The PDK used here is ASAP7 with modified .lib files: the timing, capacitance and power values were changed, while the .lef, .gds and wire RC files are unchanged. All results below are for the modified .lib, and differ from what the original PDK gives.

[src/rtl/irq_req_latch_if.sv]
// irq_req_latch_if: request/service signal bundle between the request latch and its environment
interface irq_req_latch_if;
   logic [15:0] req_in;
   logic [15:0] mask;
   logic [15:0] pend_out;
   logic        pend_any;
   logic [3:0]  svc_idx;
   logic        svc_ack;
   logic        svc_err;
   logic [15:0] ovf;
   logic        ovf_clr;
   modport master (
      output req_in, mask, svc_idx, svc_ack, ovf_clr,
      input  pend_out, pend_any, svc_err, ovf
   );
   modport slave (
      input  req_in, mask, svc_idx, svc_ack, ovf_clr,
      output pend_out, pend_any, svc_err, ovf
   );
endinterface

[src/rtl/irq_req_latch.sv]
// irq_req_latch: synchronises 16 request lines, latches events until acked, presents masked pending vector
module irq_req_latch #(
   parameter int SYNC_STAGES = 2,
   parameter bit EDGE_MODE   = 1'b1
) (
   input logic             clk,
   input logic             rst,
   irq_req_latch_if.slave  bus
);
   logic [SYNC_STAGES-1:0][15:0] r_sync;
   logic [15:0] r_s_d;
   logic [15:0] r_pend;
   logic [15:0] r_ovf;
   logic        r_err;
   logic [15:0] w_s;
   logic [15:0] w_ev;
   logic [15:0] w_clr;
   logic [15:0] w_pend_nxt;
   logic [15:0] w_ovf_nxt;
   always_comb begin
      w_s        = r_sync[SYNC_STAGES-1];
      w_ev       = EDGE_MODE ? (w_s & ~r_s_d) : w_s;
      w_clr      = bus.svc_ack ? (16'h1 << bus.svc_idx) : 16'h0;
      // a fresh event on the acked bit wins over the clear
      w_pend_nxt = w_ev | (r_pend & ~w_clr);
      w_ovf_nxt  = (r_ovf & ~{16{bus.ovf_clr}}) | (EDGE_MODE ? (w_ev & r_pend & ~w_clr) : 16'h0);
   end
   always_ff @(posedge clk) begin
      if (rst) begin
         r_sync <= '0;
         r_s_d  <= '0;
         r_pend <= '0;
         r_ovf  <= '0;
         r_err  <= 1'b0;
      end else begin
         r_sync <= {r_sync[SYNC_STAGES-2:0], bus.req_in};
         r_s_d  <= w_s;
         r_pend <= w_pend_nxt;
         r_ovf  <= w_ovf_nxt;
         r_err  <= bus.svc_ack & ~r_pend[bus.svc_idx];
      end
   end
   assign bus.pend_out = r_pend & bus.mask;
   assign bus.pend_any = |bus.pend_out;
   assign bus.svc_err  = r_err;
   assign bus.ovf      = r_ovf;
endmodule

[src/flat_wrapper.sv]
// flat-port wrapper written by rule: the top's interface ports become plain ports
module irq_req_latch_flat 
#(
   parameter int SYNC_STAGES = 2,
   parameter bit EDGE_MODE   = 1'b1
)
  (clk, rst, bus_req_in, bus_mask, bus_svc_idx, bus_svc_ack, bus_ovf_clr, bus_pend_out, bus_pend_any, bus_svc_err, bus_ovf);
  irq_req_latch_if bus_i ();
  input logic clk;
  input logic rst;
  input wire logic [$bits(bus_i.req_in)-1:0] bus_req_in;
  input wire logic [$bits(bus_i.mask)-1:0] bus_mask;
  input wire logic [$bits(bus_i.svc_idx)-1:0] bus_svc_idx;
  input wire logic [$bits(bus_i.svc_ack)-1:0] bus_svc_ack;
  input wire logic [$bits(bus_i.ovf_clr)-1:0] bus_ovf_clr;
  output wire logic [$bits(bus_i.pend_out)-1:0] bus_pend_out;
  output wire logic [$bits(bus_i.pend_any)-1:0] bus_pend_any;
  output wire logic [$bits(bus_i.svc_err)-1:0] bus_svc_err;
  output wire logic [$bits(bus_i.ovf)-1:0] bus_ovf;
  assign bus_i.req_in = bus_req_in;
  assign bus_i.mask = bus_mask;
  assign bus_i.svc_idx = bus_svc_idx;
  assign bus_i.svc_ack = bus_svc_ack;
  assign bus_i.ovf_clr = bus_ovf_clr;
  assign bus_pend_out = bus_i.pend_out;
  assign bus_pend_any = bus_i.pend_any;
  assign bus_svc_err = bus_i.svc_err;
  assign bus_ovf = bus_i.ovf;
  irq_req_latch #(.SYNC_STAGES(SYNC_STAGES), .EDGE_MODE(EDGE_MODE)) u_core (.clk(clk), .rst(rst), .bus(bus_i));
endmodule
[config.mk]
export PLATFORM = asap7
export DESIGN_NAME = irq_req_latch_flat
export DESIGN_NICKNAME = d
export VERILOG_FILES = /design/src/rtl/irq_req_latch_if.sv /design/src/rtl/irq_req_latch.sv /design/src/flat_wrapper.sv
export SDC_FILE = /design/constraint.sdc
export NUM_CORES = 1
export LEC_CHECK = 0
export ABC_CLOCK_PERIOD_IN_PS = 265
export BC_NLDM_LIB_FILES = /design/modified/asap7sc7p5t_AO_RVT_FF_nldm_211120.lib /design/modified/asap7sc7p5t_INVBUF_RVT_FF_nldm_220122.lib /design/modified/asap7sc7p5t_OA_RVT_FF_nldm_211120.lib /design/modified/asap7sc7p5t_SIMPLE_RVT_FF_nldm_211120.lib /design/modified/asap7sc7p5t_SEQ_RVT_FF_nldm_220123.lib
export BUFFER_PORTS_ARGS = -buffer_cell BUFx4_ASAP7_75t_R
export CAP_MARGIN = 15
export CORE_MARGIN = 1.5
export CORE_UTILIZATION = 35
export CORNER = BC
export CTS_CLUSTER_SIZE = 40
export DETAILED_ROUTE_END_ITERATION = 12
export GPL_TIMING_DRIVEN = 0
export PLACE_DENSITY_LB_ADDON = 0.2
export SYNTH_ARGS = -nofsm -noshare
export SYNTH_HDL_FRONTEND = slang
export SYNTH_SLANG_ARGS = --single-unit
[constraint.sdc]
# times in ps, capacitances in fF
create_clock -name clk -period 265 [get_ports clk]
set_input_delay 26.5 -clock clk [delete_from_list [all_inputs] [get_ports clk]]
set_output_delay 26.5 -clock clk [all_outputs]
set_load 10 [all_outputs]
[asap7_excerpts/config.mk]
# Some lines of asap7/config.mk
# The design's config.mk overrides what is set with ?=.
export DONT_USE_CELLS          = *x1p*_ASAP7* *xp*_ASAP7*
export DONT_USE_CELLS          += SDF* ICG*
export MIN_ROUTING_LAYER       ?= M2
export MIN_CLK_ROUTING_LAYER   ?= M4
export MAX_ROUTING_LAYER       ?= M7
[asap7_excerpts/tech.lef]
# Some lines of asap7/lef/asap7_tech_1x_201209.lef
LAYER M2
  TYPE ROUTING ;
  DIRECTION HORIZONTAL ;
  WIDTH 0.018 ;
  PITCH 0.045 0.036 ;
END M2
LAYER M3
  TYPE ROUTING ;
  DIRECTION VERTICAL ;
  PITCH 0.036 ;
  WIDTH 0.018 ;
END M3
LAYER M4
  TYPE ROUTING ;
  DIRECTION HORIZONTAL ;
  PITCH 0.048 ;
  WIDTH 0.024 ;
END M4
LAYER M5
  TYPE ROUTING ;
  DIRECTION VERTICAL ;
  PITCH 0.048 ;
  WIDTH 0.024 ;
END M5
LAYER M6
  TYPE ROUTING ;
  DIRECTION HORIZONTAL ;
  PITCH 0.064 ;
  WIDTH 0.032 ;
END M6
LAYER M7
  TYPE ROUTING ;
  DIRECTION VERTICAL ;
  PITCH 0.064 ;
  WIDTH 0.032 ;
  TYPE ROUTING ;
  DIRECTION VERTICAL ;
END M7
# Some lines of asap7/lef/asap7sc7p5t_28_R_1x_220121a.lef
SITE asap7sc7p5t
  CLASS CORE ;
  SIZE 0.054 BY 0.270 ;
END asap7sc7p5t
[asap7_excerpts/setRC.tcl]
# Some lines of asap7/setRC.tcl
# kohm/um and fF/um, for estimates until the routed wires are extracted.
set_layer_rc -layer M2 -resistance 4.62311E-02 -capacitance 1.84542E-01
set_layer_rc -layer M3 -resistance 3.63251E-02 -capacitance 1.53955E-01
set_layer_rc -layer M4 -resistance 2.03083E-02 -capacitance 1.89434E-01
set_layer_rc -layer M5 -resistance 1.93005E-02 -capacitance 1.71593E-01
set_layer_rc -layer M6 -resistance 1.18619E-02 -capacitance 1.76146E-01
set_layer_rc -layer M7 -resistance 1.25311E-02 -capacitance 1.47030E-01
set_wire_rc -signal -resistance 3.23151E-02 -capacitance 1.73323E-01
set_wire_rc -clock -resistance 5.13971E-02 -capacitance 1.44549E-01
[asap7_excerpts/modified/cells.lib]
/* Modified .lib (not the original ASAP7 values) */
/* An excerpt, not the whole library; the values are the modified ones that the flow read. It holds,
   for a selection of cell families, the type with the most instances after synthesis. Some cells of
   the worst setup path after synthesis are included. Some of that path's arcs have their delay
   table, with only the index points near the path's slews and loads. Where several tables fit an
   arc's edges, the slowest sets its delay; tables that set no delay on this path are left out. The
   other tables are samples, cut to their first index points. All files have the units and
   conditions of the first. Everything else is left out. */
/* /design/modified/asap7sc7p5t_AO_RVT_FF_nldm_211120.lib (modified) */
library (asap7sc7p5t_AO_RVT_FF_nldm_211120) {
  delay_model : table_lookup;
  capacitive_load_unit (1,ff);
  leakage_power_unit : "1pW";
  time_unit : "1ps";
  voltage_unit : "1V";
  input_threshold_pct_fall : 50;
  input_threshold_pct_rise : 50;
  nom_voltage : 0.77;
  output_threshold_pct_fall : 50;
  output_threshold_pct_rise : 50;
  slew_lower_threshold_pct_fall : 10;
  slew_lower_threshold_pct_rise : 10;
  slew_upper_threshold_pct_fall : 90;
  slew_upper_threshold_pct_rise : 90;
  lu_table_template (delay_template_7x7_x1) {
    variable_1 : input_net_transition;
    variable_2 : total_output_net_capacitance;
  }
  cell (AO22x1_ASAP7_75t_R) {
    area : 0.13122;
    pin (Y) {
      direction : output;
      function : "(A1 * A2) + (B1 * B2)";
      max_capacitance : 46.08;
      timing () {
        related_pin : "A1";
        timing_sense : positive_unate;
        timing_type : combinational;
        when : "(A2 * !B1 * B2)";
        cell_fall (delay_template_7x7_x1) {
          index_1 ("10, 20");
          index_2 ("0.72, 1.44");
          values ( \
            "30.5538, 34.283", \
            "34.2422, 37.958" \
          );
        }
      }
    }
    pin (A1) {
      direction : input;
      capacitance : 0.352853;
    }
    pin (A2) {
      direction : input;
      capacitance : 0.383429;
    }
    pin (B1) {
      direction : input;
      capacitance : 0.373563;
    }
    pin (B2) {
      direction : input;
      capacitance : 0.39621;
    }
  }
  cell (AOI21x1_ASAP7_75t_R) {
    area : 0.11664;
    leakage_power () {
      value : 53.3231;
    }
    pin (Y) {
      direction : output;
      function : "(!A1 * !B) + (!A2 * !B)";
      max_capacitance : 23.04;
    }
    pin (A1) {
      direction : input;
      capacitance : 1.05382;
    }
    pin (A2) {
      direction : input;
      capacitance : 0.926304;
    }
    pin (B) {
      direction : input;
      capacitance : 1.05538;
    }
  }
}
/* /design/modified/asap7sc7p5t_INVBUF_RVT_FF_nldm_220122.lib (modified) */
library (asap7sc7p5t_INVBUF_RVT_FF_nldm_211120) {
  lu_table_template (delay_template_7x7_x1) {
    variable_1 : input_net_transition;
    variable_2 : total_output_net_capacitance;
  }
  cell (BUFx2_ASAP7_75t_R) {
    area : 0.0729;
    leakage_power () {
      value : 69.5829;
    }
    pin (Y) {
      direction : output;
      function : "A";
      max_capacitance : 92.16;
      timing () {
        related_pin : "A";
        timing_sense : positive_unate;
        timing_type : combinational;
        cell_rise (delay_template_7x7_x1) {
          index_1 ("5, 10, 20");
          index_2 ("1.44, 2.88, 5.76");
          values ( \
            "14.6296, 17.2662, 21.9415", \
            "16.3875, 19.0174, 23.6955", \
            "19.5028, 22.1162, 26.7825" \
          );
        }
      }
    }
    pin (A) {
      direction : input;
      capacitance : 0.69245;
    }
  }
  cell (INVx1_ASAP7_75t_R) {
    area : 0.04374;
    leakage_power () {
      value : 30.6592;
    }
    pin (Y) {
      direction : output;
      function : "!A";
      max_capacitance : 46.08;
      timing () {
        related_pin : "A";
        timing_sense : negative_unate;
        timing_type : combinational;
        cell_fall (delay_template_7x7_x1) {
          index_1 ("10, 20, 40");
          index_2 ("0.72, 1.44");
          values ( \
            "6.73789, 9.04785", \
            "8.4832, 11.5826", \
            "10.6602, 14.839" \
          );
        }
      }
    }
    pin (A) {
      direction : input;
      capacitance : 0.60167;
    }
  }
}
/* /design/modified/asap7sc7p5t_OA_RVT_FF_nldm_211120.lib (modified) */
library (asap7sc7p5t_OA_RVT_FF_nldm_211120) {
  lu_table_template (delay_template_7x7_x1) {
    variable_1 : input_net_transition;
    variable_2 : total_output_net_capacitance;
  }
  cell (OA21x2_ASAP7_75t_R) {
    area : 0.10206;
    leakage_power () {
      value : 67.484;
    }
    pin (Y) {
      direction : output;
      function : "(A1 * B) + (A2 * B)";
      max_capacitance : 92.16;
      timing () {
        related_pin : "A1";
        timing_sense : positive_unate;
        timing_type : combinational;
        cell_rise (delay_template_7x7_x1) {
          index_1 ("5, 10, 20");
          index_2 ("1.44, 2.88, 5.76");
          values ( \
            "19.7251, 22.9166, 28.3834", \
            "21.5682, 24.7605, 30.223", \
            "25.102, 28.2614, 33.7127" \
          );
        }
      }
    }
    pin (A1) {
      direction : input;
      capacitance : 0.544154;
    }
    pin (A2) {
      direction : input;
      capacitance : 0.570671;
    }
    pin (B) {
      direction : input;
      capacitance : 0.559962;
    }
  }
}
/* /design/modified/asap7sc7p5t_SIMPLE_RVT_FF_nldm_211120.lib (modified) */
library (asap7sc7p5t_SIMPLE_RVT_FF_nldm_250407) {
  lu_table_template (delay_template_7x7) {
    variable_1 : input_net_transition;
    variable_2 : total_output_net_capacitance;
  }
  power_lut_template (power_template_7x7) {
    variable_1 : input_transition_time;
    variable_2 : total_output_net_capacitance;
  }
  cell (AND2x2_ASAP7_75t_R) {
    area : 0.08748;
    cell_leakage_power : 57.5754;
    leakage_power () {
      value : 57.5754;
    }
    pin (Y) {
      direction : output;
      function : "(A * B)";
      max_capacitance : 92.16;
      timing () {
        related_pin : "A";
        timing_sense : positive_unate;
        timing_type : combinational;
        cell_rise (delay_template_7x7) {
          index_1 ("5, 10, 20");
          index_2 ("1.44, 2.88, 5.76");
          values ( \
            "16.1258, 18.887, 23.6501", \
            "17.2021, 19.9607, 24.7176", \
            "19.1231, 21.8963, 26.6672" \
          );
        }
      }
      internal_power () {
        related_pin : "B";
        rise_power (power_template_7x7) {
          index_1 ("5, 10, 20");
          index_2 ("1.44, 2.88, 5.76");
          values ( \
            "0.871986, 0.901105, 0.929132", \
            "0.8588, 0.884253, 0.915116", \
            "0.842207, 0.85795, 0.891009" \
          );
        }
      }
    }
    pin (A) {
      direction : input;
      capacitance : 0.667322;
    }
    pin (B) {
      direction : input;
      capacitance : 0.680873;
    }
  }
  cell (NAND2x1_ASAP7_75t_R) {
    area : 0.08748;
    cell_leakage_power : 49.6555;
    leakage_power () {
      value : 49.6555;
    }
    pin (Y) {
      direction : output;
      function : "(!A) + (!B)";
      max_capacitance : 46.08;
      timing () {
        related_pin : "A";
        timing_sense : negative_unate;
        timing_type : combinational;
        cell_rise (delay_template_7x7) {
          index_1 ("5, 10, 20");
          index_2 ("0.72, 1.44");
          values ( \
            "7.83249, 9.85477", \
            "9.48792, 11.5223", \
            "12.4172, 14.8378" \
          );
        }
      }
    }
    pin (A) {
      direction : input;
      capacitance : 0.873974;
    }
    pin (B) {
      direction : input;
      capacitance : 0.875246;
    }
  }
  cell (NOR2x1_ASAP7_75t_R) {
    area : 0.08748;
    cell_leakage_power : 24.7714;
    leakage_power () {
      value : 24.7714;
    }
    pin (Y) {
      direction : output;
      function : "(!A * !B)";
      max_capacitance : 46.08;
      timing () {
        related_pin : "A";
        timing_sense : negative_unate;
        timing_type : combinational;
        cell_rise (delay_template_7x7) {
          index_1 ("5, 10");
          index_2 ("0.72, 1.44");
          values ( \
            "11.3263, 14.4797", \
            "13.3608, 16.6148" \
          );
        }
      }
      internal_power () {
        related_pin : "B";
        rise_power (power_template_7x7) {
          index_1 ("5, 10, 20");
          index_2 ("0.72, 1.44, 2.88");
          values ( \
            "0.571121, 0.58432, 0.594935", \
            "0.556447, 0.567393, 0.581817", \
            "0.553854, 0.559408, 0.568607" \
          );
        }
      }
    }
    pin (A) {
      direction : input;
      capacitance : 1.28554;
    }
    pin (B) {
      direction : input;
      capacitance : 1.30294;
    }
  }
  cell (OR3x1_ASAP7_75t_R) {
    area : 0.08748;
    pin (Y) {
      direction : output;
      function : "(A) + (B) + (C)";
      max_capacitance : 46.08;
      timing () {
        related_pin : "A";
        timing_sense : positive_unate;
        timing_type : combinational;
        cell_fall (delay_template_7x7) {
          index_1 ("10, 20");
          index_2 ("2.88, 5.76, 11.52");
          values ( \
            "32.2958, 41.4598, 58.4162", \
            "35.8255, 44.9933, 61.953" \
          );
        }
      }
    }
    pin (A) {
      direction : input;
      capacitance : 0.647158;
    }
    pin (B) {
      direction : input;
      capacitance : 0.607055;
    }
    pin (C) {
      direction : input;
      capacitance : 0.639805;
    }
  }
  cell (OR4x1_ASAP7_75t_R) {
    area : 0.10206;
    cell_leakage_power : 51.2176;
    leakage_power () {
      value : 51.2176;
    }
    pin (Y) {
      direction : output;
      function : "(A) + (B) + (C) + (D)";
      max_capacitance : 46.08;
    }
    pin (A) {
      direction : input;
      capacitance : 0.650361;
    }
    pin (B) {
      direction : input;
      capacitance : 0.607509;
    }
    pin (C) {
      direction : input;
      capacitance : 0.606211;
    }
    pin (D) {
      direction : input;
      capacitance : 0.624139;
    }
  }
}
/* /design/modified/asap7sc7p5t_SEQ_RVT_FF_nldm_220123.lib (modified) */
library (asap7sc7p5t_SEQ_RVT_FF_nldm_220123) {
  lu_table_template (delay_template_7x7) {
    variable_1 : input_net_transition;
    variable_2 : total_output_net_capacitance;
  }
  power_lut_template (passive_power_template_7x1) {
    variable_1 : input_transition_time;
  }
  cell (DFFHQNx1_ASAP7_75t_R) {
    area : 0.2916;
    leakage_power () {
      value : 165.768;
    }
    pin (QN) {
      direction : output;
      function : "IQN";
      max_capacitance : 46.08;
      timing () {
        related_pin : "CLK";
        timing_sense : non_unate;
        timing_type : rising_edge;
        cell_rise (delay_template_7x7) {
          index_1 ("5, 10");
          index_2 ("2.88, 5.76");
          values ( \
            "48.0622, 58.3639", \
            "49.8016, 60.1265" \
          );
        }
      }
    }
    pin (CLK) {
      direction : input;
      capacitance : 0.631632;
      internal_power () {
        when : "(!D * !QN)";
        fall_power (passive_power_template_7x1) {
          index_1 ("5, 10, 20");
          values ( \
            "0.875926, 0.868855, 0.862562" \
          );
        }
      }
    }
    pin (D) {
      direction : input;
      capacitance : 0.751833;
    }
    ff (IQN,IQNN) {
      clocked_on : "CLK";
      next_state : "!D";
    }
  }
}
(results with the modified .lib)
### Cells and area after synthesis, for the excerpt's cell types

Instances and area
* DFFHQNx1: number 81, area of all instances 23.620 um2
* INVx1: number 53, area of all instances 2.318 um2
* NOR2x1: number 43, area of all instances 3.762 um2
* AND2x2: number 42, area of all instances 3.674 um2
* NAND2x1: number 27, area of all instances 2.362 um2
* AOI21x1: number 17, area of all instances 1.983 um2
* OA21x2: number 11, area of all instances 1.123 um2
* BUFx2: number 10, area of all instances 0.729 um2
* AO22x1: number 3, area of all instances 0.394 um2
* OR4x1: number 2, area of all instances 0.204 um2
* OR3x1: number 2, area of all instances 0.175 um2
* types not in the excerpt (14): number 52, area of all instances 6.896 um2
* all cells: number 343, area of all instances 47.239 um2

### Worst setup path after synthesis, arc by arc

No wires, ideal clock.

* kind: flip-flop to output port
* clock arrival at the launching flip-flop: 0.0 ps

Arc by arc
* DFFHQNx1: timing arc CLK to QN, edges rise to rise, input transition 0.0 ps, fanout 4, load capacitance 2.91 fF, arc delay 46.4 ps
* INVx1: timing arc A to Y, edges rise to fall, input transition 29.5 ps, fanout 2, load capacitance 1.01 fF, arc delay 10.9 ps
* AO22x1: timing arc A1 to Y, edges fall to fall, input transition 13.3 ps, fanout 1, load capacitance 0.56 fF, arc delay 30.9 ps
* OR5x1: timing arc E to Y, edges fall to fall, input transition 11.7 ps, fanout 1, load capacitance 0.65 fF, arc delay 40.0 ps
* OR3x1: timing arc A to Y, edges fall to fall, input transition 13.9 ps, fanout 1, load capacitance 10.00 fF, arc delay 55.3 ps

* arrival: 183.6 ps
* data required time: 238.5 ps
* path slack: 54.9 ps

(results with the modified .lib)
==> results_dict.tcl <==
set metrics [dict create \
    final-setup-viol-count 1 \
    power_density_mw_per_mm2 17330 \
    synth_top_cells_by_area "DFFHQNx1 (50%), NOR2x1 (8.0%), AND2x2 (7.8%), NAND2x1 (5.0%), INVx1 (4.9%)" \
    min-delay-path-class "input port to flip-flop" \
    post_synth_num_cell_types 25 \
    num_antenna_cells 0 \
    cts_buffers 9 \
    postSynthNetCount 383 \
    register_area_share_after_synthesis_pct 50.00 \
    cpMaxStageDelayCell "DFFHQNx1" \
    irDropWorstVdd_uv 5127 \
    critical_setup_path_kind "flip-flop to output port" \
    global_route.usage.total_pct 5.333 \
    syn_area_um2 47.24 \
    cts-htree-levels 3 \
    timing.critical_path.fanout_max 3 \
    dp_worst_setup_slack_ps 42.31 \
    finalPower_mw 1.076 \
    gpl.final_weighted_congestion 0.5257 \
    clock_insertion_delay_at_the_later_pin_of_the_skew_report_ps 56 \
    area.growth.synth_to_final_pct 31.48 \
    hold_viol_final 0 \
    final_nets 505 \
    sequential_share_of_power_pct 53.9 \
    power.share.switching_pct 25.29 \
    num-fill-cells 686 \
    maximum_buffer_depth_of_the_clock_tree 2 \
    p_sw_uw 272.2 \
    share_of_power_burned_in_the_clock_network_pct 31.9 \
    worst-slew-pin-transition_ps 60.21 \
    timing.final.crit_share_pct 101.6 \
    die_w_um 14.62 \
    syn_avg_cell_area_um2 0.1377 \
    design.die.area_um2 213.7 \
    drtAntennaViolNets 0 \
    synth_top_flop_cell "DFFHQNx1" \
    fmaxAchievable_mhz 3715 \
    placement_rows 42 \
    post-route-util_pct 47.40 \
    starting_density_pct 36.05 \
    capturing_element_type_of_the_critical_path "output port" \
    top_level_ports 74 \
    grt_max_degree 14 \
    die-height_um 14.62 \
    first_global_vias 2965 \
    tritoncts "built" \
    yosys.cell_count.top_type "DFFHQNx1" \
    drt-initial-drc-count 55 \
    timing.max_slew.rel_slack_pct 81.19 \
    clock_skew_ps 3.301 \
    internal_power_uw 804.0 \
    detail_route.drc_violations 0 \
    setup_slack_ps -4.152 \
    slew_viol_final 0 \
    cpPeakStageDelay_ps 51 \
    cts_num_sinks 81 \
    route.m4.wl_um 65 \
    wirelength_m2_um 380 \
    drt-total-wl_um 895 \
    violations "setup timing" \
    cp_data_required_time_ps 239 \
    combPwrFrac_pct 14.2 \
    wl_m3_um 405 \
    synth.largest_area_cell "DFFHQNx1" \
    unrepaired_setup_endpoints_after_global_routing "true" \
    detail_route.wl_per_cell_um 1.616 \
    timing.critical_path.from_type "flip-flop" \
    postSynth.asyncResetShare_pct 0 \
    remaining_global_route_overflow 0 \
    synth.top_cell.area_share_pct 50.00 \
    arrival_ps 243 \
    port_buffers 71 \
    drt-pass1-iter-count 2 \
    ctsRootBufferMaster "BUFx4" \
    synth.ff_latch_count 81 \
    timing.final.crit_period_ps 269.2 \
    vias 3096 \
    cts.clk_slew.worst_paths_ps 23 \
    yosys_warnings 1 \
    drive_gt1_share_pct 45.53 \
    synthesis.instances 343 \
    detailed_placement_wirelength_estimate_um 698.7 \
    p_leak_nw 32.16 \
    path_cells "INVx2 -> AO22x2 -> OR5x1 -> OR3x1 -> BUFx6f" \
    synth_common_cells "DFFHQNx1 (81), INVx1 (53), NOR2x1 (43)" \
    grt_pass1_wl_um 1423 \
    core-area_um2 131.0 \
    status "finished, violations left" \
    max-cap-violations 0 \
    avgViaCountPerCell 5.588 \
]
-- cells in the final DEF (no fill, tap or decap), drive strengths merged --
master,netlist,routed
AO22,3,3
OA33,2,2
AOI21,17,17
OR3,2,2
BUF,13,135
NAND2,27,27
DFFHQN,81,81
OA211,8,8
AND3,3,3
INV,54,58
CKINVDC,0,1
AO31,4,4
AND2,42,42
OAI22,5,5
OR5,1,1
NOR2,44,44
OA21,11,11
OR2,2,2
AOI211,10,10
OR4,2,2
AO21,12,12
-- worst paths after layout --
kind	startpoint	endpoint	slack (ps)	cells after the start
worst max-delay path	u_core.r_pend[0]	bus_pend_any	-4	5
worst min-delay path	bus_ovf_clr	u_core.bus.ovf[15]	9	3
worst max register to register	u_core.r_pend[15]	u_core.bus.svc_err	91	5
worst min register to register	u_core.r_sync[2]	u_core.w_s[2]	43	1
-- layer usage --
layer  GRT usage (%)  vias to the layer above  part of all wire (%)
M6                 0                        0                     0
M2             11.60                     1616                    42
M4             1.742                       38                   7.3
M3             10.17                      113                    45
M5             2.652                        0                   4.7
M7                 0                        -                     0
M1                 -                     1329                     -
-- state kept, by name, indices dropped and copies added (netlist names) --
| register | count |
|---|---|
| u_core.r_s_d | 16 |
| u_core.w_s | 16 |
| u_core.bus.svc_err | 1 |
| u_core.r_sync | 16 |
| u_core.r_pend | 16 |
| u_core.bus.ovf | 16 |
-- cell families after synthesis --
logic type,share of synthesized area [%]
compound gates,19.44
simple gates,23.27
buf+inv,7.284
flops,50.00
-- cell type report --
type / count / area (um^2) / share of cell area [%]
Clock inverter: 5 / 0.5832 / 0.9390
Inverter: 54 / 2.420 / 3.897
Multi-Input combinational cell: 195 / 20.21 / 32.54
Clock buffer: 11 / 1.473 / 2.371
Tap cell: 84 / 2.449 / 3.944
Timing Repair Buffer: 111 / 10.31 / 16.60
Sequential cell: 81 / 23.62 / 38.03
Buffer: 13 / 1.050 / 1.690
-- worst max-delay path: cells and delay by family (launching register included) --
family,cells,cell delay (ps)
AO/OA/AOI/OAI,1,31
buffers and inverters,2,32
flip-flops,1,51
AND/OR/NAND/NOR,2,71
-- per-stage QoR --
stage | cell area, um^2 | instances | setup TNS (ps) | hold WS [ps]
finish | 62.11 | 554 | -4.152 | 9.010
global route | 62.11 | 554 | -12.78 | 8.355
CTS | 61.99 | 553 | -7.264 | 7.736
detailed placement | 56.93 | 498 | 0 | 45.13
global placement | 56.93 | 498 | 0 | 44.79
floorplan | 47.24 | 343 | 0 | 28.89
-- power groups by stage --
| stage | clock network, mW | logic, mW | registers (mW) |
|---|---|---|---|
| 2_1_floorplan | 0 | 0.0954 | 0.601 |
| 3_5_place_dp | 0 | 0.137 | 0.603 |
| 4_1_cts | 0.349 | 0.154 | 0.580 |
| 5_1_grt | 0.363 | 0.160 | 0.581 |
| 6_report | 0.343 | 0.153 | 0.580 |
| 3_3_place_gp | 0 | 0.136 | 0.602 |
-- timing repair --
action                                  CTS  global route
setup buffers                             6             1
endpoints found under the setup margin    1             1
resized for setup                         4             2
hold endpoints to repair                 17             0
hold buffers                             33             0
pin swaps                                 3             3
Note: power is estimated with default switching activity, not from simulation.
